[src/rtl/neuron_controller_if.sv]
// rtl/neuron_controller_if.sv - host, MAC and input-memory handshake bundle for neuron_controller.
// Optional keep_thr signal exists only when NEURON_CTRL_THR_REUSE_EN is defined.
interface neuron_controller_if #(
  parameter int ADDR_WIDTH = 4
);
  logic                  start;
  logic                  abort;
  logic                  thr_valid;
  logic                  thr_ack;
  logic                  thr_err;
  logic                  threshold_ready;
  logic                  data_valid;
  logic                  mac_clear;
  logic                  mac_en;
  logic [ADDR_WIDTH-1:0] in_addr;
  logic                  act_bit;
  logic                  busy;
  logic                  result_valid;
  logic                  result;
`ifdef NEURON_CTRL_THR_REUSE_EN
  logic                  keep_thr;
`endif

  modport master (
`ifdef NEURON_CTRL_THR_REUSE_EN
    input  keep_thr,
`endif
    input  start, abort, thr_valid, data_valid, act_bit,
    output thr_ack, thr_err, threshold_ready, mac_clear, mac_en, in_addr,
    output busy, result_valid, result
  );

  modport slave (
`ifdef NEURON_CTRL_THR_REUSE_EN
    output keep_thr,
`endif
    output start, abort, thr_valid, data_valid, act_bit,
    input  thr_ack, thr_err, threshold_ready, mac_clear, mac_en, in_addr,
    input  busy, result_valid, result
  );
endinterface

[src/rtl/neuron_controller.sv]
// rtl/neuron_controller.sv - sequencer for one neuron evaluation: threshold load, MAC stream, drain, compare.
// Defining NEURON_CTRL_THR_REUSE_EN adds keep_thr, letting start skip the threshold load.
module neuron_controller #(
  parameter int WIDTH       = 22,
  parameter int BUS_WIDTH   = 16,
  parameter int NUM_INPUTS  = 16,
  parameter int ADDR_WIDTH  = 4,
  parameter int MAC_LATENCY = 2
) (
  input  logic                  i_clk,
  input  logic                  i_rst,
  neuron_controller_if.master   bus
);

  localparam int THR_BEATS = (WIDTH + BUS_WIDTH - 1) / BUS_WIDTH;
  localparam int DRAIN_W   = $clog2(MAC_LATENCY + 1);
  localparam logic [ADDR_WIDTH-1:0] LAST_ADDR  = ADDR_WIDTH'(NUM_INPUTS - 1);
  localparam logic [DRAIN_W-1:0]    LAST_DRAIN = DRAIN_W'(MAC_LATENCY - 1);

  if (THR_BEATS != 2 || NUM_INPUTS < 1 || MAC_LATENCY < 1 ||
      (2 ** ADDR_WIDTH) < NUM_INPUTS) begin : g_bad_params
    $error("neuron_controller: unsupported parameter combination");
  end

  typedef enum logic [2:0] {
    S_IDLE, S_THR_LO, S_THR_HI, S_CLEAR, S_ACCUM, S_DRAIN, S_COMPARE
  } state_t;

  state_t                r_state;
  logic [ADDR_WIDTH-1:0] r_cnt;
  logic [DRAIN_W-1:0]    r_drain;
  logic                  r_busy;
  logic                  r_thr_err;
  logic                  r_mac_clear;
  logic                  r_result_valid;
  logic                  r_result;
  logic                  w_keep;
  logic                  w_thr_phase;

`ifdef NEURON_CTRL_THR_REUSE_EN
  assign w_keep = bus.keep_thr;
`else
  assign w_keep = 1'b0;
`endif

  always_ff @(posedge i_clk or posedge i_rst) begin
    if (i_rst) begin
      r_state        <= S_IDLE;
      r_cnt          <= '0;
      r_drain        <= '0;
      r_busy         <= 1'b0;
      r_thr_err      <= 1'b0;
      r_mac_clear    <= 1'b0;
      r_result_valid <= 1'b0;
      r_result       <= 1'b0;
    end else begin
      r_thr_err      <= 1'b0;
      r_mac_clear    <= 1'b0;
      r_result_valid <= 1'b0;
      if (bus.abort) begin
        r_state <= S_IDLE;
        r_busy  <= 1'b0;
      end else begin
        case (r_state)
          S_IDLE: begin
            if (bus.start) begin
              r_busy <= 1'b1;
              if (w_keep) begin
                r_state     <= S_CLEAR;
                r_mac_clear <= 1'b1;
                r_cnt       <= '0;
              end else begin
                r_state <= S_THR_LO;
              end
            end
          end
          S_THR_LO: begin
            if (bus.thr_valid) r_state <= S_THR_HI;
          end
          S_THR_HI: begin
            // The high beat must follow the low beat with no gap.
            if (bus.thr_valid) begin
              r_state     <= S_CLEAR;
              r_mac_clear <= 1'b1;
              r_cnt       <= '0;
            end else begin
              r_state   <= S_IDLE;
              r_busy    <= 1'b0;
              r_thr_err <= 1'b1;
            end
          end
          S_CLEAR: begin
            r_state <= S_ACCUM;
          end
          S_ACCUM: begin
            if (bus.data_valid) begin
              if (r_cnt == LAST_ADDR) begin
                r_state <= S_DRAIN;
                r_drain <= '0;
              end else begin
                r_cnt <= r_cnt + 1'b1;
              end
            end
          end
          S_DRAIN: begin
            if (r_drain == LAST_DRAIN) r_state <= S_COMPARE;
            else                       r_drain <= r_drain + 1'b1;
          end
          S_COMPARE: begin
            r_result       <= bus.act_bit;
            r_result_valid <= 1'b1;
            r_state        <= S_IDLE;
            r_busy         <= 1'b0;
          end
          default: begin
            r_state <= S_IDLE;
            r_busy  <= 1'b0;
          end
        endcase
      end
    end
  end

  // Same-cycle strobes are masked by abort so a cancelled cycle never accepts a beat.
  assign w_thr_phase         = (r_state == S_THR_LO) || (r_state == S_THR_HI);
  assign bus.threshold_ready = w_thr_phase & bus.thr_valid & ~bus.abort;
  assign bus.thr_ack         = w_thr_phase & bus.thr_valid & ~bus.abort;
  assign bus.mac_en          = (r_state == S_ACCUM) & bus.data_valid & ~bus.abort;
  assign bus.mac_clear       = r_mac_clear & ~bus.abort;
  assign bus.in_addr         = r_cnt;
  assign bus.thr_err         = r_thr_err;
  assign bus.busy            = r_busy;
  assign bus.result_valid    = r_result_valid;
  assign bus.result          = r_result;

endmodule

[src/flat_wrapper.sv]
// flat-port wrapper written by rule: the top's interface ports become plain ports
module neuron_controller_flat 
#(
  parameter int WIDTH       = 22,
  parameter int BUS_WIDTH   = 16,
  parameter int NUM_INPUTS  = 16,
  parameter int ADDR_WIDTH  = 4,
  parameter int MAC_LATENCY = 2
)
  (i_clk, i_rst, bus_start, bus_abort, bus_thr_valid, bus_data_valid, bus_act_bit, bus_thr_ack, bus_thr_err, bus_threshold_ready, bus_mac_clear, bus_mac_en, bus_in_addr, bus_busy, bus_result_valid, bus_result);
  neuron_controller_if #(.ADDR_WIDTH(ADDR_WIDTH)) bus_i ();
  input  logic i_clk;
  input  logic i_rst;
  input wire logic [$bits(bus_i.start)-1:0] bus_start;
  input wire logic [$bits(bus_i.abort)-1:0] bus_abort;
  input wire logic [$bits(bus_i.thr_valid)-1:0] bus_thr_valid;
  input wire logic [$bits(bus_i.data_valid)-1:0] bus_data_valid;
  input wire logic [$bits(bus_i.act_bit)-1:0] bus_act_bit;
  output wire logic [$bits(bus_i.thr_ack)-1:0] bus_thr_ack;
  output wire logic [$bits(bus_i.thr_err)-1:0] bus_thr_err;
  output wire logic [$bits(bus_i.threshold_ready)-1:0] bus_threshold_ready;
  output wire logic [$bits(bus_i.mac_clear)-1:0] bus_mac_clear;
  output wire logic [$bits(bus_i.mac_en)-1:0] bus_mac_en;
  output wire logic [$bits(bus_i.in_addr)-1:0] bus_in_addr;
  output wire logic [$bits(bus_i.busy)-1:0] bus_busy;
  output wire logic [$bits(bus_i.result_valid)-1:0] bus_result_valid;
  output wire logic [$bits(bus_i.result)-1:0] bus_result;
  assign bus_i.start = bus_start;
  assign bus_i.abort = bus_abort;
  assign bus_i.thr_valid = bus_thr_valid;
  assign bus_i.data_valid = bus_data_valid;
  assign bus_i.act_bit = bus_act_bit;
  assign bus_thr_ack = bus_i.thr_ack;
  assign bus_thr_err = bus_i.thr_err;
  assign bus_threshold_ready = bus_i.threshold_ready;
  assign bus_mac_clear = bus_i.mac_clear;
  assign bus_mac_en = bus_i.mac_en;
  assign bus_in_addr = bus_i.in_addr;
  assign bus_busy = bus_i.busy;
  assign bus_result_valid = bus_i.result_valid;
  assign bus_result = bus_i.result;
  neuron_controller #(.WIDTH(WIDTH), .BUS_WIDTH(BUS_WIDTH), .NUM_INPUTS(NUM_INPUTS), .ADDR_WIDTH(ADDR_WIDTH), .MAC_LATENCY(MAC_LATENCY)) u_core (.i_clk(i_clk), .i_rst(i_rst), .bus(bus_i));
endmodule
[config.mk]
export PLATFORM = ihp-sg13g2
export DESIGN_NAME = neuron_controller_flat
export DESIGN_NICKNAME = d
export VERILOG_FILES = /design/src/rtl/neuron_controller_if.sv /design/src/rtl/neuron_controller.sv /design/src/flat_wrapper.sv
export SDC_FILE = /design/constraint.sdc
export NUM_CORES = 1
export LEC_CHECK = 0
export ABC_AREA = 1
export BUFFER_PORTS_ARGS = -buffer_cell sg13g2_buf_4
export CAP_MARGIN = 40
export CELL_PAD_IN_SITES_DETAIL_PLACEMENT = 1
export CELL_PAD_IN_SITES_GLOBAL_PLACEMENT = 2
export CORE_MARGIN = 24
export CORE_UTILIZATION = 32
export DETAILED_ROUTE_END_ITERATION = 8
export PLACE_DENSITY = 0.85
export SYNTH_ARGS = -nofsm -noshare
export SYNTH_HDL_FRONTEND = slang
export SYNTH_SLANG_ARGS = --single-unit
[constraint.sdc]
create_clock -name i_clk -period 1.35 [get_ports i_clk]
set_input_delay 0.135 -clock i_clk [delete_from_list [all_inputs] [get_ports i_clk]]
set_output_delay 0.135 -clock i_clk [all_outputs]
set_load 0.05 [all_outputs]
Word-level counts from Yosys, hierarchy flattened
Cells that the tools add are included.
Operators by class
  add/sub/neg operators: 2
  eq/ne operators: 20
  mux-type cells: 28
  bitwise operators: 6
  reductions and logical operators: 10
Operator list (number)
  3-bit two-way mux: 6
  3-bit one-hot mux with 6 select lines: 1
  5-bit AND reduction: 3
  4-bit two-way mux: 3
  3-bit inequality test, second input constant: 4
  1-bit two-way mux: 11
  3-bit equality test, second input constant: 3
  2-bit two-way mux: 4
  2-bit inequality test, second input constant: 4
  4-bit one-hot mux with 2 select lines: 1
  3-bit by 2-bit equality test with 1-bit output, second input constant: 2
  3-bit by 2-bit inequality test with 1-bit output, second input constant: 2
  1-bit bitwise AND: 5
  4-bit by 1-bit adder with 4-bit output, second input constant: 1
  4-bit equality test, second input constant: 1
  2-bit by 1-bit inequality test with 1-bit output, second input constant: 2
  2-bit one-hot mux with 2 select lines: 1
  2-bit nonzero test: 2
  4-bit OR reduction: 1
  3-bit by 1-bit equality test with 1-bit output, second input constant: 1
  3-bit zero test: 1
  1-bit one-hot mux with 3 select lines: 1
  3-bit AND reduction: 1
  2-bit by 1-bit adder with 2-bit output, second input constant: 1
  4 further kinds: 4
Word-level totals
  bits in registers: 14
  input port bits: 7
  output and inout bits: 12
  logic and storage cells: 74

Longest topological paths before layout
Gate-level depths: netlist (run 1).
  depth in word-level cells: 5
  mapped depth: 9
  mapped depth without buffers: 9

Least setup slack after synthesis (run 1)
No wires, ideal clock.
  path type: register to output
  start point: reg u_core.r_state[0]
  end point: out bus_threshold_ready
  arrival: 1.275 ns
  data required time: 1.215 ns
  slack: -0.060 ns
  cell stages (with the launch flop): 7
  buffers on the path: 1
  cells stage by stage: dfrbpq_1 inv_4 nand4_1 nor2_2 a21oi_1 nor2_1 buf_1
Between the ends
  longest elaborated chain between the ends: 4
  elaborated cells between the ends (all ways): 5
  classes of those cells: 2 x eq/ne; 2 x bitwise; 1 x reduce/logical
Ends and longest elaborated chain
  from (decl): line neuron_controller.sv:29  | state_t r_state;
  from (signal assigned): line neuron_controller.sv:48  | r_state <= S_IDLE;
  from (signal assigned): line neuron_controller.sv:61  | r_state <= S_IDLE;
  from (signal assigned): line neuron_controller.sv:69  | r_state <= S_CLEAR;
  3-bit by 1-bit equality test with 1-bit output / 3-bit by 2-bit equality test with 1-bit output (equally long branches): line neuron_controller.sv:125  | assign w_thr_phase = (r_state == S_THR_LO) || (r_state == S_THR_HI);
  1-bit logical OR *: line neuron_controller.sv:125
  1-bit bitwise AND * (2 in a row)
  to (decl): line flat_wrapper.sv:21  | output wire logic [$bits(bus_i.threshold_ready)-1:0] bus_threshold_ready;
Every way passes the cells marked *; elsewhere a longest branch is shown, timed or not.

Worst setup path in the final report (run 1)
  start point: reg u_core.r_state[0]
  end point: out bus_thr_ack
Between the ends
  longest elaborated chain between the ends: 4
  elaborated cells between the ends (all ways): 5
  classes of those cells: 2 x eq/ne; 2 x bitwise; 1 x reduce/logical
Ends and longest elaborated chain
  3-bit by 1-bit equality test with 1-bit output / 3-bit by 2-bit equality test with 1-bit output (equally long branches): line neuron_controller.sv:125
  1-bit logical OR *: line neuron_controller.sv:125
  1-bit bitwise AND * (2 in a row): line neuron_controller.sv:127  | assign bus.thr_ack = w_thr_phase & bus.thr_valid & ~bus.abort;
  to (decl): line flat_wrapper.sv:19  | output wire logic [$bits(bus_i.thr_ack)-1:0] bus_thr_ack;
Marks and branches as above.

==> impl_metrics.sql, run 1 <==
INSERT INTO impl_metrics (metric_group, metric, value, unit) VALUES
('global_route', 'pin_count_of_the_biggest_net_entering_global_routing', '9', ''),
('global_route', 'overflow', '0', ''),
('floorplan', 'die-width', '112', 'um'),
('sta', 'tightest_slew', '235', 'ps'),
('sta', 'worst_hold_slack', '112', 'ps'),
('routing', 'drtPass1Iterations', '3', ''),
('placed_design', 'placedInstanceArea', '1590', 'sq um'),
('synth', 'synth_comb_area_leader', 'simple AND/OR/NAND/NOR gates', ''),
('setup_path', 'critical_path_start_type', 'flop', ''),
('cells_and_area', 'finalNonFillerCells', '114', ''),
('setup_path', 'worst_reg_to_reg_setup_slack', '260', 'ps'),
('global_route', 'grt_antenna_before_repair', '0', ''),
('hold_path', 'worstHoldStart', 'bus_thr_valid', ''),
('routing', 'total_number_of_vias', '639', ''),
('sta', 'final.period_utilization', '0.884', ''),
('routing', 'viasPerCell', '5.61', ''),
('floorplan', 'tapcell.inserted', '0', ''),
('setup_path', 'arrival', '1060', 'ps'),
('outcome', 'outcome', 'completed', ''),
('sta', 'timing_hold_violations_final', '0', ''),
('hold_path', 'holdCritPathClass', 'in2reg', ''),
('floorplan', 'top_level_port_count', '19', ''),
('placed_design', 'cell_count_after_placement', '110', ''),
('global_route', 'grt_pass1_vias', '699', ''),
('setup_path', 'r2r_start', 'u_core.r_state[2]', ''),
('floorplan', 'die_h', '112', 'um'),
('synth', 'synth.mux.area_fraction', '0.0136', ''),
('clock_tree', 'number_of_buffers_inserted_during_clock_tree_synthesis', '3', ''),
('clock_tree', 'clk_sink_count', '14', ''),
('cells_and_area', 'diodes', '0', ''),
('setup_path', 'critical_path_class', 'reg2out', ''),
('sta', 'timing.final.crit_period', '1190', 'ps'),
('cells_and_area', 'layout.cells.most_common_list', 'buf_4 (18), nand2_1 (14), dfrbpq_1 (14)', ''),
('global_route', 'globalRouteTotalUtil', '0.0343', ''),
('pwr', 'powerDensity', '874', 'nW/um^2'),
('clock_tree', 'clockRootBuffer', 'buf_2', ''),
('synth', 'postSynthCellCount', '92', ''),
('clock_tree', 'cts.hold.buffers_added', '0', ''),
('setup_path', 'cp-end-kind', 'primary output', ''),
('clock_tree', 'htreeDepth', '1', ''),
('cells_and_area', 'finalInstanceArea', '1630', 'sq um'),
('cells_and_area', 'finalNetCount', '123', ''),
('cells_and_area', 'drive_gt1_frac', '0.254', ''),
('routing', 'drtIter0Drc', '39', ''),
('synth', 'synth_seq_cells', '14', ''),
('synth', 'yosys_warnings', '1', ''),
('placed_design', 'place.detailed.hpwl', '2.42', 'mm'),
('cells_and_area', 'most_common_library_cell_in_the_layout_ignoring_fill_and_taps', 'buf_4', ''),
('clock_tree', 'clock_latency_on_the_worst_skew_pair', '170', 'ps'),
('routing', 'routed_wirelength', '2.86', 'mm'),
('clock_tree', 'cts_tree', 'done', ''),
('routing', 'detail-route-antenna-nets', '0', ''),
('routing', 'drt_wl_cell', '25.1', 'um'),
('setup_path', 'worstRegToRegCells', '7', ''),
('synth', 'synth_sequential_area_ratio', '0.516', ''),
('global_route', 'wire_length_of_the_first_global_routing_pass', '4.60', 'mm'),
('placed_design', 'placement.io_buffers', '18', ''),
('clock_tree', 'clk_path_buf_depth', '2', ''),
('synth', 'synth_xor_area_frac', '0', ''),
('floorplan', 'fp-row-count', '16', ''),
('routing', 'drc', '0', ''),
('sta', 'setup_viol_count_final', '0', ''),
('cells_and_area', 'finish.utilization', '0.419', ''),
('synth', 'synth_compound_area_frac', '0.0928', ''),
('floorplan', 'initial_core_util', '0.342', ''),
('synth', 'number_of_distinct_standard_cells_referenced_by_the_synthesized_netlist', '19', ''),
('sta', 'relSlewSlack', '0.906', ''),
('hold_path', 'worst_hold_path.num_cells', '2', ''),
('synth', 'synth_simple_gate_area_frac', '0.303', ''),
('synth', 'mappedNetlistArea', '1330', 'sq um'),
('setup_path', 'worst-path-max-fanout', '8', '');
==> critical path, cell delays in order, from the launching register on <==
cell and delay [ps]:
dfrbpq_1 280, inv_4 40, nand4_1 130, nor2_2 120, a21oi_1 90, nor2_2 80
buf_4 140
==> logic make-up after synthesis <==
kind of cell	Yosys count
flip-flops	14
AND/OR/NAND/NOR	49
multiplexers	1
buffers and inverters	15
AO/OA/AOI/OAI	13
==> worst paths after layout <==
check / endpoint
setup / recovery: bus_thr_ack
hold / removal: u_core.bus.thr_err
setup reg to reg: u_core.bus.in_addr[1]
min in group asynchronous: u_core.r_drain[1]
hold reg to reg: u_core.r_drain[1]
max in group asynchronous: u_core.bus.thr_err
==> cell type report <==
| class | instances | area (sq um) |
|---|---|---|
| clock buffer | 3 | 27.2 |
| fill | 296 | 2260 |
| inverter | 14 | 92.5 |
| multi-input combinational | 63 | 548 |
| sequential | 14 | 686 |
| timing repair buffer | 20 | 276 |
==> cells in the mapped netlist, drive strengths merged <==
library cell,instances,share of area
nand2b,1,0.0068
o21ai,2,0.014
nand2,16,0.093
a21oi,11,0.079
nor4,1,0.0082
nand4,1,0.0082
inv,14,0.070
mux2,1,0.014
or2,1,0.0068
buf,1,0.0055
nor2b,3,0.020
nor3,3,0.020
dfrbpq,14,0.52
nor2,15,0.085
nand3,8,0.055
==> routing by layer <==
layer	routed length, um	part of all wire	up-vias	GRT usage
Metal5	0	0	-	0
Metal4	16	0.0056	0	0
Metal3	1160	0.40	2	0.0491
Metal2	1680	0.59	284	0.0937
Metal1	-	-	353	-
==> per-stage QoR <==
| stage | setup slack, ps | power, mW |
|---|---|---|
| after floorplan | 112 | 1.13 |
| after global placement | 192 | 1.31 |
| after detailed placement | 189 | 1.32 |
| after CTS | 121 | 1.45 |
| after global routing | 39.0 | 1.51 |
| final | 157 | 1.42 |
==> registers in the layout, indices dropped and copies added (netlist names) <==
signal                   flops
u_core.bus.busy              1
u_core.bus.in_addr           4
u_core.bus.result            1
u_core.bus.result_valid      1
u_core.bus.thr_err           1
u_core.r_drain               2
u_core.r_mac_clear           1
u_core.r_state               3
==> where the power goes <==
part           internal (mW)  switching, mW  total, mW
sequential             0.733         0.0797      0.813
clock                 0.0449         0.0817      0.127
combinational          0.178          0.307      0.485
==> timing repair <==
item / in CTS / in global routing
resized for setup: 0 / 0
setup buffers: 1 / 0
setup endpoints to repair: 2 / 0
(Power assumes the default switching activity.)
==> inputs of run 2 (changes only) <==
--- a/config.mk
+++ b/config.mk
@@ -5,13 +5,12 @@
 export SDC_FILE = /design/constraint.sdc
 export NUM_CORES = 1
 export LEC_CHECK = 0
-export ABC_AREA = 1
 export BUFFER_PORTS_ARGS = -buffer_cell sg13g2_buf_4
 export CAP_MARGIN = 40
 export CELL_PAD_IN_SITES_DETAIL_PLACEMENT = 1
 export CELL_PAD_IN_SITES_GLOBAL_PLACEMENT = 2
 export CORE_MARGIN = 24
-export CORE_UTILIZATION = 32
+export CORE_UTILIZATION = 34
 export DETAILED_ROUTE_END_ITERATION = 8
 export PLACE_DENSITY = 0.85
 export SYNTH_ARGS = -nofsm -noshare
==> run 2 against run 1 <==
  * Critical path type unchanged
  * Sequential power is 21% lower
  * Critical path depth is 3 lower
  * First-iteration DRC count is 79% higher
  * Clock skew is 2.4 ps higher
  * Synthesized area is 6.1% higher
  * Critical endpoint is now bus_mac_en
  * Final cell count is 5.3% lower
  * Largest cell class unchanged
  * Core utilization is 0.84 points higher
  * Via count is 2.3% higher
  * Sequential cell count stayed put
  * Non-clock buffer count is 3 higher
==> impl_metrics.sql, run 2 <==
INSERT INTO impl_metrics (metric_group, metric, value, unit) VALUES
('outcome', 'outcome', 'completed', ''),
('global_route', 'grt_antenna_before_repair', '0', ''),
('floorplan', 'total_die_area', '12600', 'sq um'),
('routing', 'viasPerCell', '6.06', ''),
('synth', 'postSynthCellCount', '87', ''),
('sta', 'number_of_max_fanout_violations_in_the_final_report', '0', ''),
('setup_path', 'critPathMaxStageDelay', '250', 'ps'),
('floorplan', 'core_area', '3890', 'sq um'),
('global_route', 'grt_pass1_vias', '718', ''),
('run', 'drv_cap', '0', ''),
('clock_tree', 'post_cts_sizing', '0', ''),
('floorplan', 'fp-row-count', '16', ''),
('synth', 'yosys_warnings', '1', ''),
('cells_and_area', 'final.fill_count', '276', ''),
('sta', 'setup_viol_count_final', '0', ''),
('sta', 'aggregate_negative_setup_slack', '0', 'ps'),
('cells_and_area', 'finalNetCount', '117', ''),
('global_route', 'overflow', '0', ''),
('sta', 'drv_slew', '0', ''),
('sta', 'fmax', '883', 'MHz'),
('routing', 'routed_wirelength', '2.89', 'mm'),
('clock_tree', 'clock_latency_on_the_worst_skew_pair', '170', 'ps'),
('routing', 'total_number_of_vias', '654', ''),
('clock_tree', 'number_of_buffers_inserted_during_clock_tree_synthesis', '3', ''),
('setup_path', 'r2r_start', 'u_core.r_state[0]', ''),
('placed_design', 'place.detailed.hpwl', '2.30', 'mm'),
('clock_tree', 'clk_sink_count', '14', ''),
('floorplan', 'initial_core_util', '0.363', ''),
('routing', 'drtPass1Iterations', '4', ''),
('floorplan', 'top_level_port_count', '19', ''),
('cells_and_area', 'largest_register_ff_count', '4', ''),
('routing', 'dr_wl_metal4', '46', 'um'),
('sta', 'grt_setup_unrepaired', 'no', ''),
('synth', 'most_repeated_cell_in_the_gate_level_netlist_after_synthesis', 'dfrbpq_1', ''),
('synth', 'synth_sequential_area_ratio', '0.486', ''),
('synth', 'synth.largest_area_cell', 'dfrbpq_1', ''),
('global_route', 'pin_count_of_the_biggest_net_entering_global_routing', '9', ''),
('floorplan', 'tapcell.inserted', '0', ''),
('synth', 'cell_types_with_the_largest_area_share_after_synthesis', 'dfrbpq_1 (49%), nor2_1 (5.7%), mux2_1 (5.1%), o21ai_1 (5.1%), nor2b_1 (4.5%)', ''),
('routing', 'detail-route-antenna-nets', '0', ''),
('cells_and_area', 'finish.utilization', '0.427', ''),
('setup_path', 'critical_path.cell_chain', 'nor2_1 -> nor2b_1 -> buf_4', ''),
('cells_and_area', 'layout-area-overhead-vs-synth', '17.7', '%'),
('routing', 'metal3WireLength', '1.35', 'mm'),
('sta', 'worst_clock_skew', '3.36', 'ps'),
('global_route', 'globalRouteTotalUtil', '0.0333', ''),
('sta', 'timing_hold_violations_final', '0', ''),
('setup_path', 'slowest_stage_cell_crit_path', 'dfrbpq_1', ''),
('clock_tree', 'cts_tree', 'done', ''),
('synth', 'synth_top_cell_area_share', '0.486', ''),
('cells_and_area', 'diodes', '0', ''),
('routing', 'wl_metal2', '1.49', 'mm'),
('sta', 'final.period_utilization', '0.839', ''),
('setup_path', 'critical_path_class', 'reg2out', ''),
('setup_path', 'buffering_stage_count_on_the_worst_path_with_inverters_included', '1', ''),
('placed_design', 'placement.io_buffers', '18', ''),
('clock_tree', 'clockRootBuffer', 'buf_2', ''),
('setup_path', 'cp_data_required_time', '1220', 'ps'),
('placed_design', 'gpl.final_weighted_congestion', '0.500', ''),
('sta', 'tightest_slew', '188', 'ps'),
('synth', 'number_of_distinct_standard_cells_referenced_by_the_synthesized_netlist', '23', ''),
('sta', 'timing.final.crit_period', '1130', 'ps'),
('clock_tree', 'clk_path_buf_depth', '2', ''),
('cells_and_area', 'drive_gt1_frac', '0.222', ''),
('setup_path', 'critical_path_start_type', 'flop', ''),
('synth', 'yosys-top-cells-count', 'dfrbpq_1 (14), nor2_1 (11), o21ai_1 (8)', ''),
('routing', 'drt_wl_cell', '26.7', 'um'),
('synth', 'mappedNetlistArea', '1410', 'sq um'),
('synth', 'postSynthNetCount', '94', ''),
('setup_path', 'setup.worst_path.start', 'u_core.r_state[0]', ''),
('global_route', 'wire_length_of_the_first_global_routing_pass', '4.61', 'mm'),
('floorplan', 'die-width', '112', 'um'),
('clock_tree', 'cts_setup_buffers', '0', ''),
('pwr', 'p_leak', '138', 'nW'),
('pwr', 'powerDensity', '623', 'nW/um^2'),
('clock_tree', 'cts.hold.buffers_added', '0', ''),
('hold_path', 'holdCritPathClass', 'in2reg', ''),
('synth', 'ys_dominant_reg_cell', 'dfrbpq_1', ''),
('clock_tree', 'htreeDepth', '1', ''),
('sta', 'relSlewSlack', '0.925', ''),
('routing', 'maxUsedRoutingLayer', 'Metal4', ''),
('setup_path', 'cp-end-kind', 'primary output', ''),
('synth', 'synth_seq_cells', '14', ''),
('cells_and_area', 'most_common_library_cell_in_the_layout_ignoring_fill_and_taps', 'buf_4', ''),
('cells_and_area', 'layout.cells.most_common_list', 'buf_4 (19), dfrbpq_1 (14), nor2_1 (11)', ''),
('hold_path', 'worstHoldStart', 'bus_abort', ''),
('setup_path', 'worst-path-max-fanout', '6', ''),
('synth', 'syn_avg_cell_area', '16.2', 'sq um'),
('routing', 'drc', '0', ''),
('floorplan', 'die_h', '112', 'um'),
('setup_path', 'arrival', '1000', 'ps'),
('setup_path', 'timing.critical_path.max_delay_family', 'simple AND/OR/NAND/NOR gates', ''),
('routing', 'drtIter0Drc', '70', ''),
('clock_tree', 'clk_pin_slew_worst_paths', '80', 'ps'),
('pwr', 'vdd_ir_drop_max', '2.55', 'mV');
-- run 2: through the flow --
step,power [mW],std cells,cell area [sq um],hold slack (ps),worst slack (ps)
finish,1.04,108,1660,107,218
global route,1.08,108,1660,90.6,96.4
CTS,1.05,108,1660,100,201
detailed placement,0.926,105,1630,283,356
global placement,0.920,105,1630,274,375
floorplan,0.840,87,1410,196,13.3
-- run 2: layer usage --
layer | vias up | global-route usage
Metal2 | 301 | 0.0801
Metal3 | 6 | 0.0557
Metal1 | 347 | -
Metal5 | - | 0
Metal4 | 0 | 0
-- run 2: logic make-up (layout without fill, tap and decap cells) --
kind of cell    after synthesis  in the layout  synth area share
buf+inv                      11             32            0.0823
xor+xnor                      1              1            0.0103
compound gates               16             16             0.109
mux                           4              4            0.0514
simple gates                 41             41             0.261
flops                        14             14             0.486
-- run 2: final cells by class --
type                    instances  area [sq um]  share of cell area
flip-flops and latches         14           686               0.413
multi-input cells              62           610               0.367
repair buffers                 23           307               0.184
inverters                       6          32.7              0.0197
clock buffers                   3          27.2              0.0164
-- run 2: path summary, 6_finish.rpt --
| check | cells past startpoint | slack (ps) | end |
|---|---|---|---|
| worst max-delay path | 3 | 220 | bus_mac_en |
| worst min-delay path | 2 | 110 | u_core.r_state[2] |
| worst max register to register | 5 | 320 | u_core.r_state[1] |
| worst min register to register | 2 | 300 | u_core.r_drain[1] |
| max in group asynchronous | 3 | 830 | u_core.bus.in_addr[1] |
| min in group asynchronous | 2 | 310 | u_core.r_drain[1] |
-- run 2: worst reg2reg max path: cells and delay by family, from the launching register on --
family                 cells  stage delay (ps)
and+or+nand+nor            2              280
DFF                        1              250
buffers and inverters      2              220
AOI/OAI and AO/OA          1              150
-- run 2: power breakdown --
| group | total, mW | internal, mW | switching (mW) |
|---|---|---|---|
| Combinational | 0.266 | 0.118 | 0.149 |
| Sequential | 0.644 | 0.610 | 0.0340 |
| Clock | 0.125 | 0.0448 | 0.0799 |
==> inputs of run 3 (changes only) <==
--- a/config.mk
+++ b/config.mk
@@ -10,9 +10,9 @@
 export CELL_PAD_IN_SITES_DETAIL_PLACEMENT = 1
 export CELL_PAD_IN_SITES_GLOBAL_PLACEMENT = 2
 export CORE_MARGIN = 24
-export CORE_UTILIZATION = 34
+export CORE_UTILIZATION = 31
 export DETAILED_ROUTE_END_ITERATION = 8
-export PLACE_DENSITY = 0.85
+export PLACE_DENSITY = 0.82
 export SYNTH_ARGS = -nofsm -noshare
 export SYNTH_HDL_FRONTEND = slang
 export SYNTH_SLANG_ARGS = --single-unit
==> constraint.sdc (replaced) <==
create_clock -name i_clk -period 0.9 [get_ports i_clk]
set_input_delay 0.09 -clock i_clk [delete_from_list [all_inputs] [get_ports i_clk]]
set_output_delay 0.09 -clock i_clk [all_outputs]
set_load 0.05 [all_outputs]
==> run 3 against run 2 <==
  * Via count grew 20%
  * Core utilization up 4.7 points
  * The run now ends with setup timing unresolved
  * Sequential power increased by 48%
  * Wire length grew 25%
  * Sequential cell count is the same
  * Count of clock-buffer cells in the layout up 1
  * Sequential share of layout area shrank 7.1 points
  * Combinational power grew 110%
  * Clock skew decreased by 2.7 ps
  * Final cell count increased by 26%
  * Global-route usage increased by 0.40 points
  * Cell area is 23% higher
  * Highest routed layer unchanged
==> impl_metrics.sql, run 3 (same netlist as run 2, synthesis figures left out) <==
INSERT INTO impl_metrics (metric_group, metric, value, unit) VALUES
('sta', 'relSlewSlack', '0.910', ''),
('clock_tree', 'number_of_buffers_inserted_during_clock_tree_synthesis', '3', ''),
('routing', 'drt_wl_cell', '26.5', 'um'),
('cells_and_area', 'layout.cells.most_common_list', 'buf_1 (23), buf_4 (15), o21ai_1 (8), buf_2 (8), buf_8 (8)', ''),
('clock_tree', 'clk_pin_slew_worst_paths', '80', 'ps'),
('setup_path', 'worst_reg_to_reg_setup_slack', '-90', 'ps'),
('floorplan', 'fp-row-count', '17', ''),
('hold_path', 'holdCritPathClass', 'in2reg', ''),
('pwr', 'vdd_ir_drop_max', '5.24', 'mV'),
('sta', 'number_of_max_fanout_violations_in_the_final_report', '0', ''),
('global_route', 'wire_length_of_the_first_global_routing_pass', '5.57', 'mm'),
('sta', 'drv_slew', '0', ''),
('placed_design', 'placedInstanceArea', '1760', 'sq um'),
('setup_path', 'cp-end-kind', 'flop', ''),
('sta', 'fmax', '1010', 'MHz'),
('routing', 'total_number_of_vias', '784', ''),
('sta', 'final.period_utilization', '1.10', ''),
('floorplan', 'top_level_port_count', '19', ''),
('placed_design', 'gpl.final_weighted_congestion', '0.501', ''),
('setup_path', 'worst-path-max-fanout', '4', ''),
('clock_tree', 'cts.hold.buffers_added', '0', ''),
('cells_and_area', 'multi_input_area', '670', 'sq um'),
('clock_tree', 'clock_latency_on_the_worst_skew_pair', '180', 'ps'),
('cells_and_area', 'diodes', '0', ''),
('outcome', 'violations', 'setup timing', ''),
('routing', 'drc', '0', ''),
('cells_and_area', 'finalNetCount', '144', ''),
('placed_design', 'placement.io_buffers', '18', ''),
('clock_tree', 'cts_tree', 'done', ''),
('clock_tree', 'clockRootBuffer', 'buf_2', ''),
('routing', 'routed_wirelength', '3.61', 'mm'),
('cells_and_area', 'finalInstanceArea', '2050', 'sq um'),
('cells_and_area', 'most_common_library_cell_in_the_layout_ignoring_fill_and_taps', 'buf_1', ''),
('clock_tree', 'htreeDepth', '1', ''),
('clock_tree', 'clk_path_buf_depth', '2', ''),
('floorplan', 'total_die_area', '13300', 'sq um'),
('floorplan', 'tapcell.inserted', '0', ''),
('cells_and_area', 'largest_register_ff_count', '4', ''),
('setup_path', 'critical_path_class', 'reg2reg', ''),
('setup_path', 'slowest_stage_cell_crit_path', 'dfrbpq_2', ''),
('sta', 'worst_hold_slack', '40.2', 'ps'),
('cells_and_area', 'layout-area-overhead-vs-synth', '45.0', '%'),
('placed_design', 'detailedPlace.worstSlack', '0.930', 'ps'),
('cells_and_area', 'finalNonFillerCells', '136', ''),
('setup_path', 'arrival', '1060', 'ps'),
('global_route', 'pin_count_of_the_biggest_net_entering_global_routing', '9', ''),
('setup_path', 'critical_path_start_type', 'flop', ''),
('floorplan', 'die_h', '115', 'um'),
('cells_and_area', 'final.fill_count', '311', ''),
('pwr', 'p_leak', '144', 'nW'),
('floorplan', 'initial_core_util', '0.327', ''),
('cells_and_area', 'seq_area', '699', 'sq um'),
('sta', 'worst_clock_skew', '0.634', 'ps'),
('setup_path', 'critPathMaxStageDelay', '240', 'ps'),
('global_route', 'overflow', '0', ''),
('pwr', 'powerDensity', '847', 'nW/um^2'),
('global_route', 'grt_antenna_before_repair', '0', ''),
('sta', 'grt_setup_unrepaired', 'yes', ''),
('setup_path', 'cp_data_required_time', '970', 'ps'),
('routing', 'drtPass1Iterations', '4', ''),
('run', 'drv_cap', '0', ''),
('sta', 'timing.final.crit_period', '992', 'ps'),
('global_route', 'grt_pass1_vias', '816', ''),
('outcome', 'outcome', 'finished with violations', ''),
('routing', 'detail-route-antenna-nets', '0', ''),
('placed_design', 'cell_count_after_placement', '118', ''),
('placed_design', 'place.detailed.hpwl', '2.64', 'mm'),
('sta', 'setup_viol_count_final', '10', ''),
('global_route', 'globalRouteTotalUtil', '0.0373', ''),
('floorplan', 'die-width', '115', 'um'),
('cells_and_area', 'drive_gt1_frac', '0.375', ''),
('routing', 'drtIter0Drc', '46', ''),
('setup_path', 'critical_path.cell_chain', 'buf_1 -> nor2b_1 -> mux2_1 -> buf_1 -> nand3_1 -> mux2_1', ''),
('floorplan', 'core_area', '4320', 'sq um'),
('sta', 'worst_slack', '-91.5', 'ps'),
('routing', 'viasPerCell', '5.76', ''),
('sta', 'tightest_slew', '225', 'ps'),
('sta', 'timing_hold_violations_final', '0', ''),
('clock_tree', 'clk_sink_count', '14', '');
run 3: changes by cell type in the layout (fill, tap and decap cells not counted), sizes merged:
cell,before,now
buf,26,54
run 3: critical path, delay by kind of cell, from the launching register on:
kind,cells,cell delay [ps]
buffers and inverters,2,160
DFF,1,240
and+or+nand+nor,2,200
muxes,2,270
run 3: final timing paths:
check	from	endpoint	cells after the start
worst max-delay path	u_core.r_state[0]	u_core.r_state[0]	6
worst min-delay path	bus_abort	u_core.bus.busy	2
worst max register to register	u_core.r_state[0]	u_core.r_state[0]	6
worst min register to register	u_core.r_drain[1]	u_core.r_drain[1]	2
max in group asynchronous	i_rst	u_core.r_drain[1]	3
min in group asynchronous	i_rst	u_core.bus.in_addr[1]	2
run 3: final cells by class:
| type | count | area share |
|---|---|---|
| clock buffers | 4 | 0.0168 |
| multi-input cells | 62 | 0.327 |
| inverters | 6 | 0.0160 |
| flip-flops and latches | 14 | 0.341 |
| repair buffers | 50 | 0.299 |
run 3: metrics by stage:
| step | utilization | power [mW] | setup TNS [ps] |
|---|---|---|---|
| after detailed placement | 0.407 | 1.44 | 0 |
| after CTS | 0.445 | 1.67 | -203 |
| after global placement | 0.407 | 1.43 | 0 |
| after floorplan | - | 1.28 | -212 |
| after global routing | 0.474 | 1.81 | -1300 |
| final | 0.474 | 1.73 | -498 |
run 3: report_power, final:
part,switching [mW],internal (mW)
clock network,0.128,0.0797
registers,0.0318,0.925
logic,0.302,0.267
total,0.462,1.27
run 3: per-layer routing:
| metal | vias to the layer above | global-route usage | wire length, um |
|---|---|---|---|
| Metal5 | - | 0 | 0 |
| Metal4 | 0 | 0 | 15 |
| Metal3 | 2 | 0.0605 | 1560 |
| Metal2 | 379 | 0.0922 | 2030 |
| Metal1 | 403 | - | - |
run 3: what timing repair did:
item                                    CTS  global route
pin swaps                                 4             6
gates resized for setup                  13            13
endpoints found under the setup margin    7            12
setup buffers                             6             9
